**src/rtl/tuner_cfg_arbiter_if.sv**
```systemverilog
// tuner_cfg_arbiter_if: request/grant bus between tuner channels, the arbiter and the shared config engine
interface tuner_cfg_arbiter_if #(parameter int N_CH = 4);
    logic [N_CH-1:0] REQ_LEVEL;
    logic            DONE;
    logic [N_CH-1:0] GRANT;
    logic            START;
    logic            BUSY;
    logic            TIMEOUT_ERR;
    logic [N_CH-1:0] PENDING;
    modport slave (input REQ_LEVEL, DONE, output GRANT, START, BUSY, TIMEOUT_ERR, PENDING);
    modport master (output REQ_LEVEL, DONE, input GRANT, START, BUSY, TIMEOUT_ERR, PENDING);
endinterface

```
**src/rtl/tuner_cfg_arbiter.sv**
```systemverilog
// tuner_cfg_arbiter: round-robin START/DONE scheduler sharing one config engine among N_CH channels, with watchdog
module tuner_cfg_arbiter #(
    parameter int N_CH    = 4,
    parameter int TO_W    = 16,
    parameter int TIMEOUT = 50000
) (
    input  logic CLOCK,
    input  logic RESET,
    tuner_cfg_arbiter_if.slave bus
);
    localparam int PW = $clog2(N_CH);
    typedef enum logic [1:0] {IDLE, ISSUE, WAIT} state_t;
    state_t          state_q, state_d;
    logic [N_CH-1:0] prev_q, pend_q, pend_d, grant_q, grant_d, edge_v, win_oh;
    logic            start_q, start_d, terr_q, terr_d, found;
    logic [PW-1:0]   rr_q, rr_d, win, idx;
    logic [TO_W-1:0] wd_q, wd_d;
    // first pending channel at or after rr_q, wrapping
    always_comb begin
        win   = '0;
        idx   = '0;
        found = 1'b0;
        for (int k = 0; k < N_CH; k++) begin
            idx = PW'((int'(rr_q) + k) % N_CH);
            if (!found && pend_q[idx]) begin
                win   = idx;
                found = 1'b1;
            end
        end
    end
    assign win_oh = N_CH'(1) << win;
    assign edge_v = bus.REQ_LEVEL & ~prev_q;
    // edges are OR-ed in after the grant clear so a same-cycle re-request survives
    always_comb begin
        state_d = state_q;
        grant_d = grant_q;
        start_d = 1'b0;
        terr_d  = 1'b0;
        rr_d    = rr_q;
        wd_d    = wd_q;
        pend_d  = pend_q | edge_v;
        case (state_q)
            IDLE: if (found) begin
                state_d = ISSUE;
                grant_d = win_oh;
                start_d = 1'b1;
                pend_d  = (pend_q & ~win_oh) | edge_v;
                rr_d    = (win == PW'(N_CH - 1)) ? '0 : win + 1'b1;
            end
            ISSUE: begin
                state_d = WAIT;
                wd_d    = '0;
            end
            WAIT: begin
                wd_d = wd_q + 1'b1;
                if (bus.DONE) begin
                    grant_d = '0;
                    state_d = IDLE;
                end else if (wd_q == TO_W'(TIMEOUT - 1)) begin
                    terr_d  = 1'b1;
                    grant_d = '0;
                    state_d = IDLE;
                end
            end
            default: state_d = IDLE;
        endcase
    end
    always_ff @(posedge CLOCK) begin
        if (RESET) begin
            state_q <= IDLE;
            prev_q  <= '1;
            pend_q  <= '0;
            grant_q <= '0;
            start_q <= 1'b0;
            terr_q  <= 1'b0;
            rr_q    <= '0;
            wd_q    <= '0;
        end else begin
            state_q <= state_d;
            prev_q  <= bus.REQ_LEVEL;
            pend_q  <= pend_d;
            grant_q <= grant_d;
            start_q <= start_d;
            terr_q  <= terr_d;
            rr_q    <= rr_d;
            wd_q    <= wd_d;
        end
    end
    assign bus.GRANT       = grant_q;
    assign bus.START       = start_q;
    assign bus.BUSY        = state_q != IDLE;
    assign bus.TIMEOUT_ERR = terr_q;
    assign bus.PENDING     = pend_q;
endmodule

```
**src/flat_wrapper.sv**
```systemverilog
// flat-port wrapper written by rule: the top's interface ports become plain ports
module tuner_cfg_arbiter_flat 
#(
    parameter int N_CH    = 4,
    parameter int TO_W    = 16,
    parameter int TIMEOUT = 50000
)
  (CLOCK, RESET, bus_REQ_LEVEL, bus_DONE, bus_GRANT, bus_START, bus_BUSY, bus_TIMEOUT_ERR, bus_PENDING);
  tuner_cfg_arbiter_if #(.N_CH(N_CH)) bus_i ();
  input  logic CLOCK;
  input  logic RESET;
  input wire logic [$bits(bus_i.REQ_LEVEL)-1:0] bus_REQ_LEVEL;
  input wire logic [$bits(bus_i.DONE)-1:0] bus_DONE;
  output wire logic [$bits(bus_i.GRANT)-1:0] bus_GRANT;
  output wire logic [$bits(bus_i.START)-1:0] bus_START;
  output wire logic [$bits(bus_i.BUSY)-1:0] bus_BUSY;
  output wire logic [$bits(bus_i.TIMEOUT_ERR)-1:0] bus_TIMEOUT_ERR;
  output wire logic [$bits(bus_i.PENDING)-1:0] bus_PENDING;
  assign bus_i.REQ_LEVEL = bus_REQ_LEVEL;
  assign bus_i.DONE = bus_DONE;
  assign bus_GRANT = bus_i.GRANT;
  assign bus_START = bus_i.START;
  assign bus_BUSY = bus_i.BUSY;
  assign bus_TIMEOUT_ERR = bus_i.TIMEOUT_ERR;
  assign bus_PENDING = bus_i.PENDING;
  tuner_cfg_arbiter #(.N_CH(N_CH), .TO_W(TO_W), .TIMEOUT(TIMEOUT)) u_core (.CLOCK(CLOCK), .RESET(RESET), .bus(bus_i));
endmodule
```
**config.mk**
```make
export PLATFORM = ihp-sg13g2
export DESIGN_NAME = tuner_cfg_arbiter_flat
export DESIGN_NICKNAME = d
export VERILOG_FILES = /design/src/rtl/tuner_cfg_arbiter_if.sv /design/src/rtl/tuner_cfg_arbiter.sv /design/src/flat_wrapper.sv
export SDC_FILE = /design/constraint.sdc
export NUM_CORES = 1
export LEC_CHECK = 0
export BUFFER_PORTS_ARGS = -buffer_cell sg13g2_buf_2
export CAP_MARGIN = 15
export CORE_UTILIZATION = 47
export CTS_CLUSTER_SIZE = 8
export DETAILED_ROUTE_END_ITERATION = 10
export PLACE_DENSITY_LB_ADDON = 0.1
export REMOVE_ABC_BUFFERS = 1
export SYNTH_ARGS = -nofsm -noshare
export SYNTH_HDL_FRONTEND = slang
export SYNTH_SLANG_ARGS = --single-unit
```
**constraint.sdc**
```tcl
create_clock -name CLOCK -period 1.9 [get_ports CLOCK]
set_input_delay 0.38 -clock CLOCK [delete_from_list [all_inputs] [get_ports CLOCK]]
set_output_delay 0.38 -clock CLOCK [all_outputs]
set_load 0.05 [all_outputs]
```
# ---- Word level (Yosys, flattened, before mapping)
# Index checks and enable logic that the tools add are counted.
dict set report word_totals {
  register_bits 34
  inputBits 7
  output_inout_bits 11
  mem_bits_rw 0
  memories 0
  latchBits 0
  rom_bits 0
  elab_cells 77
}
dict set report classes {
  muxes 30
  n_eq_ne 6
  multipliers 0
  bitwise 8
  magnitude_cmp 4
  n_addsub 5
  n_reduce_logical 15
  n_shift 1
  div_mod_pow 0
}
# cell n
set op_table {}
lappend op_table {{$pmux 16 s2} 1}
lappend op_table {{$mux 4} 5}
lappend op_table {{$add 16x1->16 const B} 1}
lappend op_table {{$eq 16x16->1 const B} 1}
lappend op_table {{$mux 2} 8}
lappend op_table {{$lt 2x3->1 const B} 4}
lappend op_table {{$mux 1} 10}
lappend op_table {{$and 4x4->4} 2}
lappend op_table {{$bmux 1 s2} 4}
lappend op_table {{$not 4->4} 2}
lappend op_table {{$or 4x4->4} 2}
lappend op_table {{$pmux 4 s2} 1}
lappend op_table {{$pmux 2 s3} 1}
lappend op_table {{$reduce_bool 2->1} 3}
lappend op_table {{$add 2x1->2 const B} 2}
lappend op_table {{$add 2x2->2 const B} 2}
lappend op_table {{$eq 2x2->1 const B} 2}
lappend op_table {{$reduce_and 2->1} 2}
lappend op_table {{$shl 1x2->4 const A} 1}
lappend op_table {{$logic_and 1x1->1} 3}
lappend op_table {{$logic_not 1->1} 3}
lappend op_table {{$ne 3x2->1 const B} 1}
lappend op_table {{$reduce_and 3->1} 1}
lappend op_table {{$reduce_or 3->1} 1}
lappend op_table {{other kinds (5)} 6}

# ---- Logic depth before layout (Yosys ltp)
# Gate-level depths: netlist of the first run.
dict set report logic_depth {
  word_depth 18
  mapped_depth 6
  depth_no_buf 5
}

# ---- Least setup slack after synthesis of the first run
# OpenSTA, ideal clock, no wires.
dict set report synth_timing {
  path_kind {register -> register}
  start {reg u_core.state_q[1]}
  end {reg u_core.grant_q[1] (netlist: u_core.bus.GRANT[1])}
  path_buffers 1
  period_less_slack_ps 1163
  arrival_ps 1036
  t_required_ps 1774
  stages_incl_launch_ff 7
  setup_time_ps 126
  slack_ps 737
  cell_sequence {dfrbpq_1 > buf_2 > nor2_1 > inv_1 > nor4_1 > nand2_1 > a21oi_1}
}
dict set report synth_between {
  elab_chain_cells 3
  word_cells_on_any_way 7
  classes_between {eq/ne (3); mux (1); reduce/logical (3)}
}
# item line_no
set synth_lines {}
lappend synth_lines {{from (decl)} tuner_cfg_arbiter.sv:13} ;# state_t state_q, state_d;
lappend synth_lines {{from (signal assigned)} tuner_cfg_arbiter.sv:79} ;# state_q <= state_d;
lappend synth_lines {{$eq 2x2->1 or $logic_not 2->1 (tied branches)} tuner_cfg_arbiter.sv:42} ;# case (state_q)
lappend synth_lines {{$ne 3x2->1 (no source line), or another cell as far along} -}
lappend synth_lines {{$reduce_and 3->1 (no source line)} -}
lappend synth_lines {{to (signal assigned)} tuner_cfg_arbiter.sv:82} ;# grant_q <= grant_d;
lappend synth_lines {{to (decl)} tuner_cfg_arbiter.sv:14} ;# logic [N_CH-1:0] prev_q, pend_q, pend_d, grant_q, grant_d, edge_v, win_oh;
# Parallel ways exist; a longest one is shown, timed or not.
# A chain may end at the register's enable or synchronous reset.

# ---- Worst setup path after layout of the first run
dict set report layout_timing {
  start {reg u_core.wd_q[0]}
  end {reg u_core.wd_q[15]}
}
dict set report layout_between {
  elab_chain_cells 2
}
# item line_no
set layout_lines {}
lappend layout_lines {{from (decl)} tuner_cfg_arbiter.sv:17} ;# logic [TO_W-1:0] wd_q, wd_d;
lappend layout_lines {{from (signal assigned)} tuner_cfg_arbiter.sv:86} ;# wd_q <= wd_d;
lappend layout_lines {{$add 16x1->16} tuner_cfg_arbiter.sv:55} ;# wd_d = wd_q + 1'b1;
lappend layout_lines {{$pmux 16 s2} tuner_cfg_arbiter.sv:42}
# Every way passes these cells.

==> flow_summary_export.csv, run 1 <==
group,metric,value,unit
run_status,outcome,"completed",
detailed_routing,length_of_routed_metal3_wiring,2.28,mm
timing,timing.fmax,0.753,GHz
placement,place.port_buffers,17,
die,core_area,7070,um^2
die,die_h,121,um
timing,worst_slew_pin_slew,0.412,ns
placement,place_congestion,0.473,
detailed_routing,drt_pass1_iterations,4,
timing,fin_crit,1.33,ns
timing,setup_tns,0,ns
power,power.ir.vdd_worst,8.61,mV
global_route,gr-usage-all-layers,5.81,%
clock_network,ctsHoldBuffers,0,
timing,final_hold_viol_count,0,
clock_network,cts_tree,"built",
clock_network,cts_max_level,3,
power,clock_power_share,23.3,%
timing,period_share,69.9,%
min_path,holdCritStartpoint,"u_core.bus.GRANT[0]$_SDFFE_PP0P_",
synthesis,synth_top_cells_by_area,"sg13g2_dfrbpq_1, sg13g2_nand2b_1, sg13g2_o21ai_1, sg13g2_a21oi_1, sg13g2_nand2_1",
detailed_routing,post_drt_via_cell_ratio,5.51,
synthesis,synth_seq_cells,34,
clock_network,clk-insertion-delay-late,0.23,ns
setup_path,r2r-start,"u_core.wd_q[0]$_SDFFE_PP0P_",
timing,timing.slew.headroom,83.6,%
detailed_routing,metal4RoutedLength,104,um
timing,number_of_max_fanout_violations_in_the_final_report,0,
detailed_routing,vias,1582,
detailed_routing,detail_routed_net_length_per_standard_cell,19.0,um
synthesis,synth_area_leader_cell,"sg13g2_dfrbpq_1",
detailed_routing,drc,0,
die,floorplan.die_area,14500,um^2
synthesis,synth_seq_area_share,48.5,%
global_route,maximum_number_of_pins_on_one_net_before_global_route_repair,9,
power,switching_share,20.2,%
power,p_leak,0.204,uW
power,p_int,1250,uW
synthesis,synth.top_cell.area_share,48.5,%
timing,setup_violations,0,
synthesis,synthFlopType,"sg13g2_dfrbpq_1",
synthesis,synth.yosys.warnings,1,
global_route,grt_first_pass_wirelength,9.13,mm
setup_path,arrival,1.43,ns
power,seq_power_share,65.6,%
setup_path,cp_data_required_time,2.00,ns
setup_path,end_kind,"flip-flop",
layout,flow.area_growth_from_synthesis,15.9,%
global_route,grt-ovfl-total,0,
timing,fin_ws,0.573,ns
layout,nFillCells,406,
setup_path,critPathLaunchType,"flip-flop",
timing,maxSlewViolCount,0,
setup_path,critical_path.startpoint,"u_core.wd_q[0]$_SDFFE_PP0P_",
detailed_routing,metal2Wirelength,3.07,mm
detailed_routing,route.final.wire_length,5.46,mm
detailed_routing,first_iter_violations,83,
placement,place.detailed.hpwl,4.18,mm
placement,preCtsSetupSlack,0.584,ns
global_route,first_global_vias,1571,
power,power_density,392,nW/um^2
synthesis,yosysUniqueCellTypes,33,
synthesis,synthMostInstantiatedCell,"sg13g2_dfrbpq_1",
layout,finalNetCount,290,
layout,seq_area,1670,um^2
clock_network,cts_root_buf,"sg13g2_buf_4",
timing,rsz0062_at_grt,"no",
synthesis,post_synth_inst_count,221,
min_path,hold_class,"flip-flop to flip-flop",
die,die_w,121,um
detailed_routing,final_antenna_net_count,0,
die,effective_utilization_at_floorplan,48.6,%
clock_network,postCtsSetupRepairBufs,0,
power,share_comb_of_total_power,11.2,%
setup_path,worst-setup-path-type,"flip-flop to flip-flop",
setup_path,ff2ff_path_depth,5,
synthesis,netlist_area,3440,um^2
die,core.rowCount,22,
layout,insertedDiodeCount,0,
clock_network,number_of_buffers_created_by_cts,9,
power,report.power.total,1560,uW
run,drv_cap,0,
synthesis,postSynthAreaPerCell,15.5,um^2
clock_network,cts_buffer_depth,2,
clock_network,sinks_on_the_clock_net,34,
die,floorplan.io_pins,18,
global_route,antenna_found_initial,0,
die,well_tap_count,0,
synthesis,synth.top_cells.by_count,"sg13g2_dfrbpq_1, sg13g2_nand2_1, sg13g2_nand2b_1, sg13g2_o21ai_1, sg13g2_a21oi_1",
setup_path,crit_path_max_fanout,7,
power,power.switching,316,uW
min_path,whs_path_depth,2,
layout,combined_area_of_the_multi_input_logic_cells,1630,um^2
clock_network,clk_transition_reported_paths,0.04,ns
layout,drive_gt1_share,10.8,%
timing,fin_worst_skew,0.00464,ns
clock_network,post_cts_resize_count,0,
state kept, by name, summed over array words and instances, names as in the netlist:
register                count
u_core.prev_q               4
u_core.wd_q                16
u_core.bus.START            1
u_core.bus.TIMEOUT_ERR      1
u_core.bus.PENDING          4
u_core.rr_q                 2
u_core.state_q              2
u_core.bus.GRANT            4
cell type report:
cell class,count,share of cell area [%]
clock inverters,6,0.820
tie cells,34,6.20
multi-input cells,168,41.0
inverters,9,1.23
repair buffers,27,5.69
clock buffers,9,3.28
flip-flops and latches,34,41.8
layout by cell type, fill, tap and decap left out:
| cell | synthesis | final |
|---|---|---|
| sg13g2_buf_1 | 5 | 10 |
| sg13g2_nor4_2 | 2 | 2 |
| sg13g2_nor3_1 | 5 | 5 |
| sg13g2_buf_2 | 2 | 17 |
| sg13g2_or2_1 | 8 | 8 |
| sg13g2_buf_4 | 2 | 9 |
| sg13g2_tiehi | 1 | 34 |
| sg13g2_and3_1 | 2 | 2 |
| sg13g2_nand4_1 | 5 | 5 |
| sg13g2_nor2_2 | 1 | 1 |
| sg13g2_xnor2_1 | 1 | 1 |
| sg13g2_nor2_1 | 16 | 16 |
| sg13g2_mux2_1 | 3 | 3 |
| sg13g2_o21ai_1 | 18 | 18 |
| sg13g2_nand2_1 | 20 | 20 |
| sg13g2_nor4_1 | 6 | 6 |
| sg13g2_a21oi_1 | 17 | 17 |
| sg13g2_a21o_1 | 4 | 4 |
| sg13g2_inv_1 | 9 | 15 |
| sg13g2_a22oi_1 | 6 | 6 |
| sg13g2_or4_1 | 1 | 1 |
| sg13g2_nor2b_1 | 11 | 11 |
| sg13g2_and2_1 | 6 | 6 |
| sg13g2_or3_1 | 1 | 1 |
| sg13g2_a221oi_1 | 2 | 2 |
| sg13g2_nand3b_1 | 4 | 4 |
| sg13g2_nand2_2 | 1 | 1 |
| sg13g2_nand3_1 | 6 | 6 |
| sg13g2_dfrbpq_1 | 34 | 34 |
| sg13g2_and4_1 | 2 | 2 |
| sg13g2_xor2_1 | 1 | 1 |
| sg13g2_nand2b_1 | 18 | 18 |
| sg13g2_or4_2 | 1 | 1 |
worst max-delay path, stage by stage, from the launching register on:
cell             delay, ns
sg13g2_dfrbpq_1       0.25
sg13g2_nand3_1        0.25
sg13g2_nor4_2         0.30
sg13g2_nand4_1        0.21
sg13g2_o21ai_1        0.12
sg13g2_a21oi_1        0.08
stage by stage:
| stage | utilization, % | hold slack [ns] | instances | cell area, um^2 |
|---|---|---|---|---|
| finish | 56.4 | 0.309 | 287 | 3980 |
| global route | 56.4 | 0.302 | 287 | 3980 |
| CTS | 56.4 | 0.314 | 287 | 3980 |
| detailed placement | 54.1 | 0.302 | 272 | 3820 |
| global placement | 54.1 | 0.303 | 272 | 3820 |
| floorplan | - | 0.290 | 245 | 3590 |
kinds of logic after synthesis:
| group | synth area share [%] |
|---|---|
| DFF | 48.5 |
| muxes | 1.58 |
| xor gates and xnor gates | 0.845 |
| other | 0.211 |
| and+or+nand+nor | 31.6 |
| AOI/OAI and AO/OA | 13.5 |
| buffers and inverters | 3.85 |
per-layer routing:
metal / share of wire [%] / vias to the layer above / global-route usage (%)
Metal4: 1.9 / 0 / 0
Metal3: 42 / 25 / 8.70
Metal1: - / 885 / -
Metal2: 56 / 672 / 15.3
Metal5: 0 / - / 0
power by group through the flow:
stage / Sequential (uW) / Clock, uW / Combinational (uW)
floorplan: 1060 / 0 / 94.0
global placement: 1040 / 0 / 174
detailed placement: 1040 / 0 / 175
CTS: 1030 / 373 / 175
global route: 1030 / 408 / 193
finish: 1020 / 364 / 175
worst paths after layout:
check	endpoint	slack (ns)
worst max-delay path	u_core.wd_q[15]$_SDFFE_PP0P_	0.57
worst min-delay path	u_core.bus.GRANT[0]$_SDFFE_PP0P_	0.31
worst max register to register	u_core.wd_q[15]$_SDFFE_PP0P_	0.57
worst min register to register	u_core.bus.GRANT[0]$_SDFFE_PP0P_	0.31
No activity file was read; power rests on OpenSTA's default activity.
==> run 2, diff against run 1 <==
==> constraint.sdc (replaced) <==
create_clock -name CLOCK -period 1.3 [get_ports CLOCK]
set_input_delay 0.26 -clock CLOCK [delete_from_list [all_inputs] [get_ports CLOCK]]
set_output_delay 0.26 -clock CLOCK [all_outputs]
set_load 0.05 [all_outputs]
==> run 2 against run 1 <==
Compared with the run above: combinational power rose by 58%; register-to-register slack worse by 0.44 ns; utilization rose by 1.6 points; non-clock buffer count grew 13; cell area grew 2.8%; flip-flop and latch count unchanged; global-route usage is 0.11 points lower; critical endpoint is now u_core.bus.GRANT[3]$_SDFFE_PP0P_; largest cell class unchanged; largest power group unchanged.
==> flow_summary_export.csv, run 2 (same netlist as run 1, synthesis figures left out) <==
group,metric,value,unit
detailed_routing,vias,1653,
detailed_routing,metal4RoutedLength,50,um
timing,rsz0062_at_grt,"no",
detailed_routing,final_antenna_net_count,0,
die,floorplan.die_area,14500,um^2
clock_network,cts_buffer_depth,2,
layout,finalNetCount,303,
timing,worst_slew_pin_slew,0.270,ns
setup_path,worst-setup-path-type,"flip-flop to flip-flop",
clock_network,clk-insertion-delay-late,0.23,ns
clock_network,cts_tree,"built",
power,power_density,559,nW/um^2
global_route,first_global_vias,1613,
placement,placedInstanceArea,3920,um^2
detailed_routing,post_drt_via_cell_ratio,5.51,
setup_path,critical_path.startpoint,"u_core.wd_q[2]$_SDFFE_PP0P_",
timing,fin_hold_ws,0.202,ns
layout,drive_gt1_share,12.3,%
layout,flow.area_growth_from_synthesis,19.1,%
die,core_area,7070,um^2
die,core.rowCount,22,
setup_path,cp_data_required_time,1.40,ns
setup_path,crit_path_end,"u_core.bus.GRANT[3]$_SDFFE_PP0P_",
die,effective_utilization_at_floorplan,48.6,%
detailed_routing,route.final.wire_length,5.52,mm
setup_path,arrival,1.27,ns
timing,setup_tns,0,ns
detailed_routing,first_iter_violations,90,
timing,timing.slew.headroom,89.2,%
global_route,grt_first_pass_wirelength,9.04,mm
run_status,outcome,"completed",
run,drv_cap,0,
layout,stdcell_area,4090,um^2
global_route,gr-usage-all-layers,5.70,%
layout,post-route-util,57.9,%
die,die_h,121,um
timing,setup_violations,0,
setup_path,rr_endpoint,"u_core.bus.GRANT[3]$_SDFFE_PP0P_",
die,floorplan.io_pins,18,
setup_path,crit_path_max_fanout,5,
clock_network,clk_transition_reported_paths,0.04,ns
timing,timing.fmax,0.857,GHz
global_route,grt-ovfl-total,0,
clock_network,ctsHoldBuffers,0,
layout,mostFrequentLayoutCells,"sg13g2_dfrbpq_1, sg13g2_tiehi, sg13g2_buf_2",
die,die_w,121,um
detailed_routing,length_of_routed_metal3_wiring,2.38,mm
timing,number_of_max_fanout_violations_in_the_final_report,0,
min_path,hold_class,"input pin to flip-flop",
clock_network,cts_root_buf,"sg13g2_buf_4",
setup_path,ff2ff_path_depth,6,
setup_path,internal_reg_to_reg_setup_slack,0.13,ns
clock_network,cts_max_level,3,
placement,place_congestion,0.475,
detailed_routing,drc,0,
timing,fin_worst_skew,0.00354,ns
power,p_leak,0.199,uW
detailed_routing,highest_layer,"Metal4",
placement,place.detailed.hpwl,4.26,mm
detailed_routing,detail_routed_net_length_per_standard_cell,18.4,um
timing,fin_ws,0.133,ns
placement,preCtsSetupSlack,0.0834,ns
timing,final_hold_viol_count,0,
detailed_routing,metal2Wirelength,3.09,mm
timing,fin_crit,1.17,ns
clock_network,sinks_on_the_clock_net,34,
timing,maxSlewViolCount,0,
layout,insertedDiodeCount,0,
detailed_routing,drt_pass1_iterations,4,
die,well_tap_count,0,
timing,period_share,89.7,%
power,power.ir.vdd_worst,4.41,mV
layout,largest_register_ff_count,16,
setup_path,r2r-start,"u_core.wd_q[2]$_SDFFE_PP0P_",
placement,place.port_buffers,17,
clock_network,number_of_buffers_created_by_cts,9,
setup_path,end_kind,"flip-flop",
global_route,maximum_number_of_pins_on_one_net_before_global_route_repair,9,
layout,regMostFlops,"u_core.wd_q",
global_route,antenna_found_initial,0,
setup_path,critPathLaunchType,"flip-flop",
-- run 2: cell type report --
class                      count  area (um^2)
multi-input combinational    168         1630
tie                           34          247
timing repair buffer          40          337
inverter                       9         49.0
clock buffer                   9          131
fill                         402         2970
sequential                    34         1670
clock inverter                 6         32.7
-- run 2: what timing repair did --
| action | CTS | global route |
|---|---|---|
| endpoints found under the hold margin | 0 | 0 |
| setup buffers | 0 | 1 |
| resized for setup | 0 | 0 |
| setup endpoints to repair | 0 | 6 |
-- run 2: routing by layer --
layer	vias up	track usage, %
Metal5	-	0
Metal2	717	14.4
Metal4	0	0
Metal3	18	9.00
Metal1	918	-
-- run 2: power breakdown --
group / switching (uW) / internal, uW
sequential: 25.8 / 1470
clock: 252 / 267
combinational: 178 / 99.1
-- run 2: worst min-delay path by stage --
| stage | from | depth (start not counted) | slack (ns) | to |
|---|---|---|---|---|
| 2_1_floorplan | u_core.prev_q[0]$_SDFF_PP1_ | 2 | 0.29 | u_core.bus.PENDING[0]$_SDFF_PP0_ |
| 4_1_cts | RESET | 2 | 0.19 | u_core.bus.PENDING[1]$_SDFF_PP0_ |
| 3_3_place_gp | u_core.bus.GRANT[1]$_SDFFE_PP0P_ | 2 | 0.30 | u_core.bus.GRANT[1]$_SDFFE_PP0P_ |
| 5_1_grt | bus_REQ_LEVEL[3] | 2 | 0.19 | u_core.prev_q[3]$_SDFF_PP1_ |
| 6_report | RESET | 2 | 0.20 | u_core.bus.PENDING[1]$_SDFF_PP0_ |
| 3_5_place_dp | u_core.bus.GRANT[0]$_SDFFE_PP0P_ | 2 | 0.30 | u_core.bus.GRANT[0]$_SDFFE_PP0P_ |
-- run 2: through the flow --
step,total power [uW],cells
finish,2290,300
global route,2380,300
CTS,2310,299
floorplan,1690,245
global placement,1780,284
detailed placement,1790,284
-- run 2: worst max-delay path, cell delays in order (launching register included) --
cell and delay, ns:
sg13g2_dfrbpq_1 0.21, sg13g2_nand3_1 0.09, sg13g2_buf_4 0.11, sg13g2_nor4_1 0.21, sg13g2_a21oi_1 0.21, sg13g2_o21ai_1 0.13, sg13g2_a21oi_1 0.09
==> run 3, diff against run 2 <==
--- a/config.mk
+++ b/config.mk
@@ -11,7 +11,6 @@
 export CTS_CLUSTER_SIZE = 8
 export DETAILED_ROUTE_END_ITERATION = 10
 export PLACE_DENSITY_LB_ADDON = 0.1
-export REMOVE_ABC_BUFFERS = 1
 export SYNTH_ARGS = -nofsm -noshare
 export SYNTH_HDL_FRONTEND = slang
 export SYNTH_SLANG_ARGS = --single-unit
==> run 3 against run 2 <==
Compared with the run above: final cell count fell by 1.0%; power fell by 0.55%; hold slack improved by 0.014 ns; clock skew rose by 0.0014 ns; global-route usage rose by 0.072 points; largest cell class unchanged.
==> flow_summary_export.csv, run 3 (same netlist as run 1, synthesis figures left out) <==
group,metric,value,unit
timing,setup_tns,0,ns
placement,place_congestion,0.461,
layout,drive_gt1_share,10.8,%
min_path,worst_hold_path.endpoint,"u_core.prev_q[0]$_SDFF_PP1_",
layout,mostFrequentLayoutCells,"sg13g2_dfrbpq_1, sg13g2_tiehi, sg13g2_nand2_1, sg13g2_buf_1",
timing,maxSlewViolCount,0,
timing,fin_crit,1.18,ns
min_path,hold_class,"input pin to flip-flop",
setup_path,worst-setup-path-type,"flip-flop to flip-flop",
global_route,first_global_vias,1713,
setup_path,end_kind,"flip-flop",
setup_path,ff2ff_path_depth,7,
detailed_routing,metal4RoutedLength,90,um
layout,regMostFlops,"u_core.wd_q",
setup_path,crit_path_max_fanout,5,
detailed_routing,first_iter_violations,83,
detailed_routing,length_of_routed_metal3_wiring,2.49,mm
timing,timing.fmax,0.850,GHz
timing,rsz0062_at_grt,"no",
placement,place_inst,281,
global_route,maximum_number_of_pins_on_one_net_before_global_route_repair,9,
die,effective_utilization_at_floorplan,48.6,%
layout,seq_area,1670,um^2
die,die_w,121,um
die,well_tap_count,0,
detailed_routing,drc,0,
clock_network,cts_tree,"built",
detailed_routing,final_antenna_net_count,0,
setup_path,r2r-start,"u_core.wd_q[2]$_SDFFE_PP0P_",
setup_path,arrival,1.27,ns
placement,place.port_buffers,17,
run,drv_cap,0,
timing,number_of_max_fanout_violations_in_the_final_report,0,
setup_path,rr_endpoint,"u_core.wd_q[13]$_SDFFE_PP0P_",
clock_network,cts_buffer_depth,2,
power,report.power.total,2280,uW
global_route,gr-usage-all-layers,5.77,%
detailed_routing,post_drt_via_cell_ratio,5.52,
clock_network,clk_transition_reported_paths,0.04,ns
detailed_routing,metal2Wirelength,2.87,mm
clock_network,ctsHoldBuffers,0,
clock_network,sinks_on_the_clock_net,34,
clock_network,clk-insertion-delay-late,0.22,ns
layout,insertedDiodeCount,0,
die,floorplan.die_area,14500,um^2
global_route,grt_first_pass_wirelength,9.40,mm
clock_network,number_of_buffers_created_by_cts,9,
placement,place.detailed.hpwl,4.18,mm
timing,fin_hold_ws,0.216,ns
setup_path,cp_data_required_time,1.39,ns
layout,flow.area_growth_from_synthesis,18.2,%
timing,fin_worst_skew,0.00494,ns
layout,nFillCells,404,
die,floorplan.io_pins,18,
power,power_density,561,nW/um^2
run_status,outcome,"completed",
clock_network,cts_root_buf,"sg13g2_buf_4",
clock_network,cts_max_level,3,
timing,period_share,90.5,%
min_path,whs_path_depth,3,
detailed_routing,route.final.wire_length,5.45,mm
detailed_routing,vias,1638,
layout,post_layout_nonfiller_instances,297,
detailed_routing,highest_layer,"Metal4",
detailed_routing,drt_pass1_iterations,4,
die,core.rowCount,22,
timing,setup_violations,0,
global_route,antenna_found_initial,0,
power,power.ir.vdd_worst,6.15,mV
die,die_h,121,um
timing,timing.slew.headroom,89.8,%
layout,combined_area_of_the_multi_input_logic_cells,1640,um^2
layout,largest_register_ff_count,16,
global_route,grt-ovfl-total,0,
min_path,holdCritStartpoint,"bus_REQ_LEVEL[0]",
power,p_leak,0.200,uW
setup_path,internal_reg_to_reg_setup_slack,0.12,ns
die,core_area,7070,um^2
timing,worst_slew_pin_slew,0.257,ns
layout,post-route-util,57.5,%
setup_path,critPathLaunchType,"flip-flop",
layout,finalNetCount,300,
timing,final_hold_viol_count,0,
detailed_routing,detail_routed_net_length_per_standard_cell,18.4,um
-- run 3: cell types whose count changed in the layout (fill, tap and decap cells not counted), sizes merged --
cell	delta
buf	-3
-- run 3: worst max-delay path by stage --
stage,start,end,slack [ns],depth (start not counted)
2_1_floorplan,u_core.state_q[1]$_SDFFE_PP0P_,u_core.bus.GRANT[1]$_SDFFE_PP0P_,0.14,6
3_5_place_dp,u_core.wd_q[2]$_SDFFE_PP0P_,u_core.bus.GRANT[1]$_SDFFE_PP0P_,0.11,5
3_3_place_gp,u_core.wd_q[2]$_SDFFE_PP0P_,u_core.bus.GRANT[2]$_SDFFE_PP0P_,0.13,5
5_1_grt,u_core.wd_q[2]$_SDFFE_PP0P_,u_core.wd_q[9]$_SDFFE_PP0P_,0.0007,7
4_1_cts,u_core.state_q[0]$_SDFFE_PP0P_,bus_BUSY,0.09,3
6_report,u_core.wd_q[2]$_SDFFE_PP0P_,u_core.wd_q[13]$_SDFFE_PP0P_,0.12,7
-- run 3: layer usage --
layer / vias to the layer above / track usage (%)
Metal1: 906 / -
Metal2: 714 / 14.1
Metal3: 18 / 9.53
Metal5: - / 0
Metal4: 0 / 0
-- run 3: per-stage QoR --
step / worst slack (ns) / area, um^2
after detailed placement: 0.110 / 3880
after CTS: 0.0928 / 4050
after global placement: 0.127 / 3880
after floorplan: 0.137 / 3680
final: 0.124 / 4060
after global routing: 0.000654 / 4060
-- run 3: what timing repair did --
item	4_1_cts	5_1_grt
endpoints found under the setup margin	0	5
setup buffers	0	1
gates resized for setup	0	1
endpoints found under the hold margin	0	0
-- run 3: cell type report --
class                   count  share of cell area, %
flip-flops and latches     34                   41.0
tie cells                  34                   6.08
inverters                   9                   1.21
multi-input cells         168                   40.3
repair buffers             37                   7.37
clock buffers               9                   3.22
clock inverters             6                  0.804
-- run 3: worst max-delay path, stage by stage (launching register included) --
cell	delay, ns
sg13g2_dfrbpq_1	0.21
sg13g2_nand3_1	0.16
sg13g2_buf_1	0.12
sg13g2_nor4_2	0.17
sg13g2_buf_1	0.16
sg13g2_nand3_1	0.09
sg13g2_nor2b_1	0.08
sg13g2_a21oi_1	0.06
-- run 3: power by group --
group	switching, uW	internal, uW
logic	177	94.1
clock network	245	267
registers	25.7	1470
total	448	1830
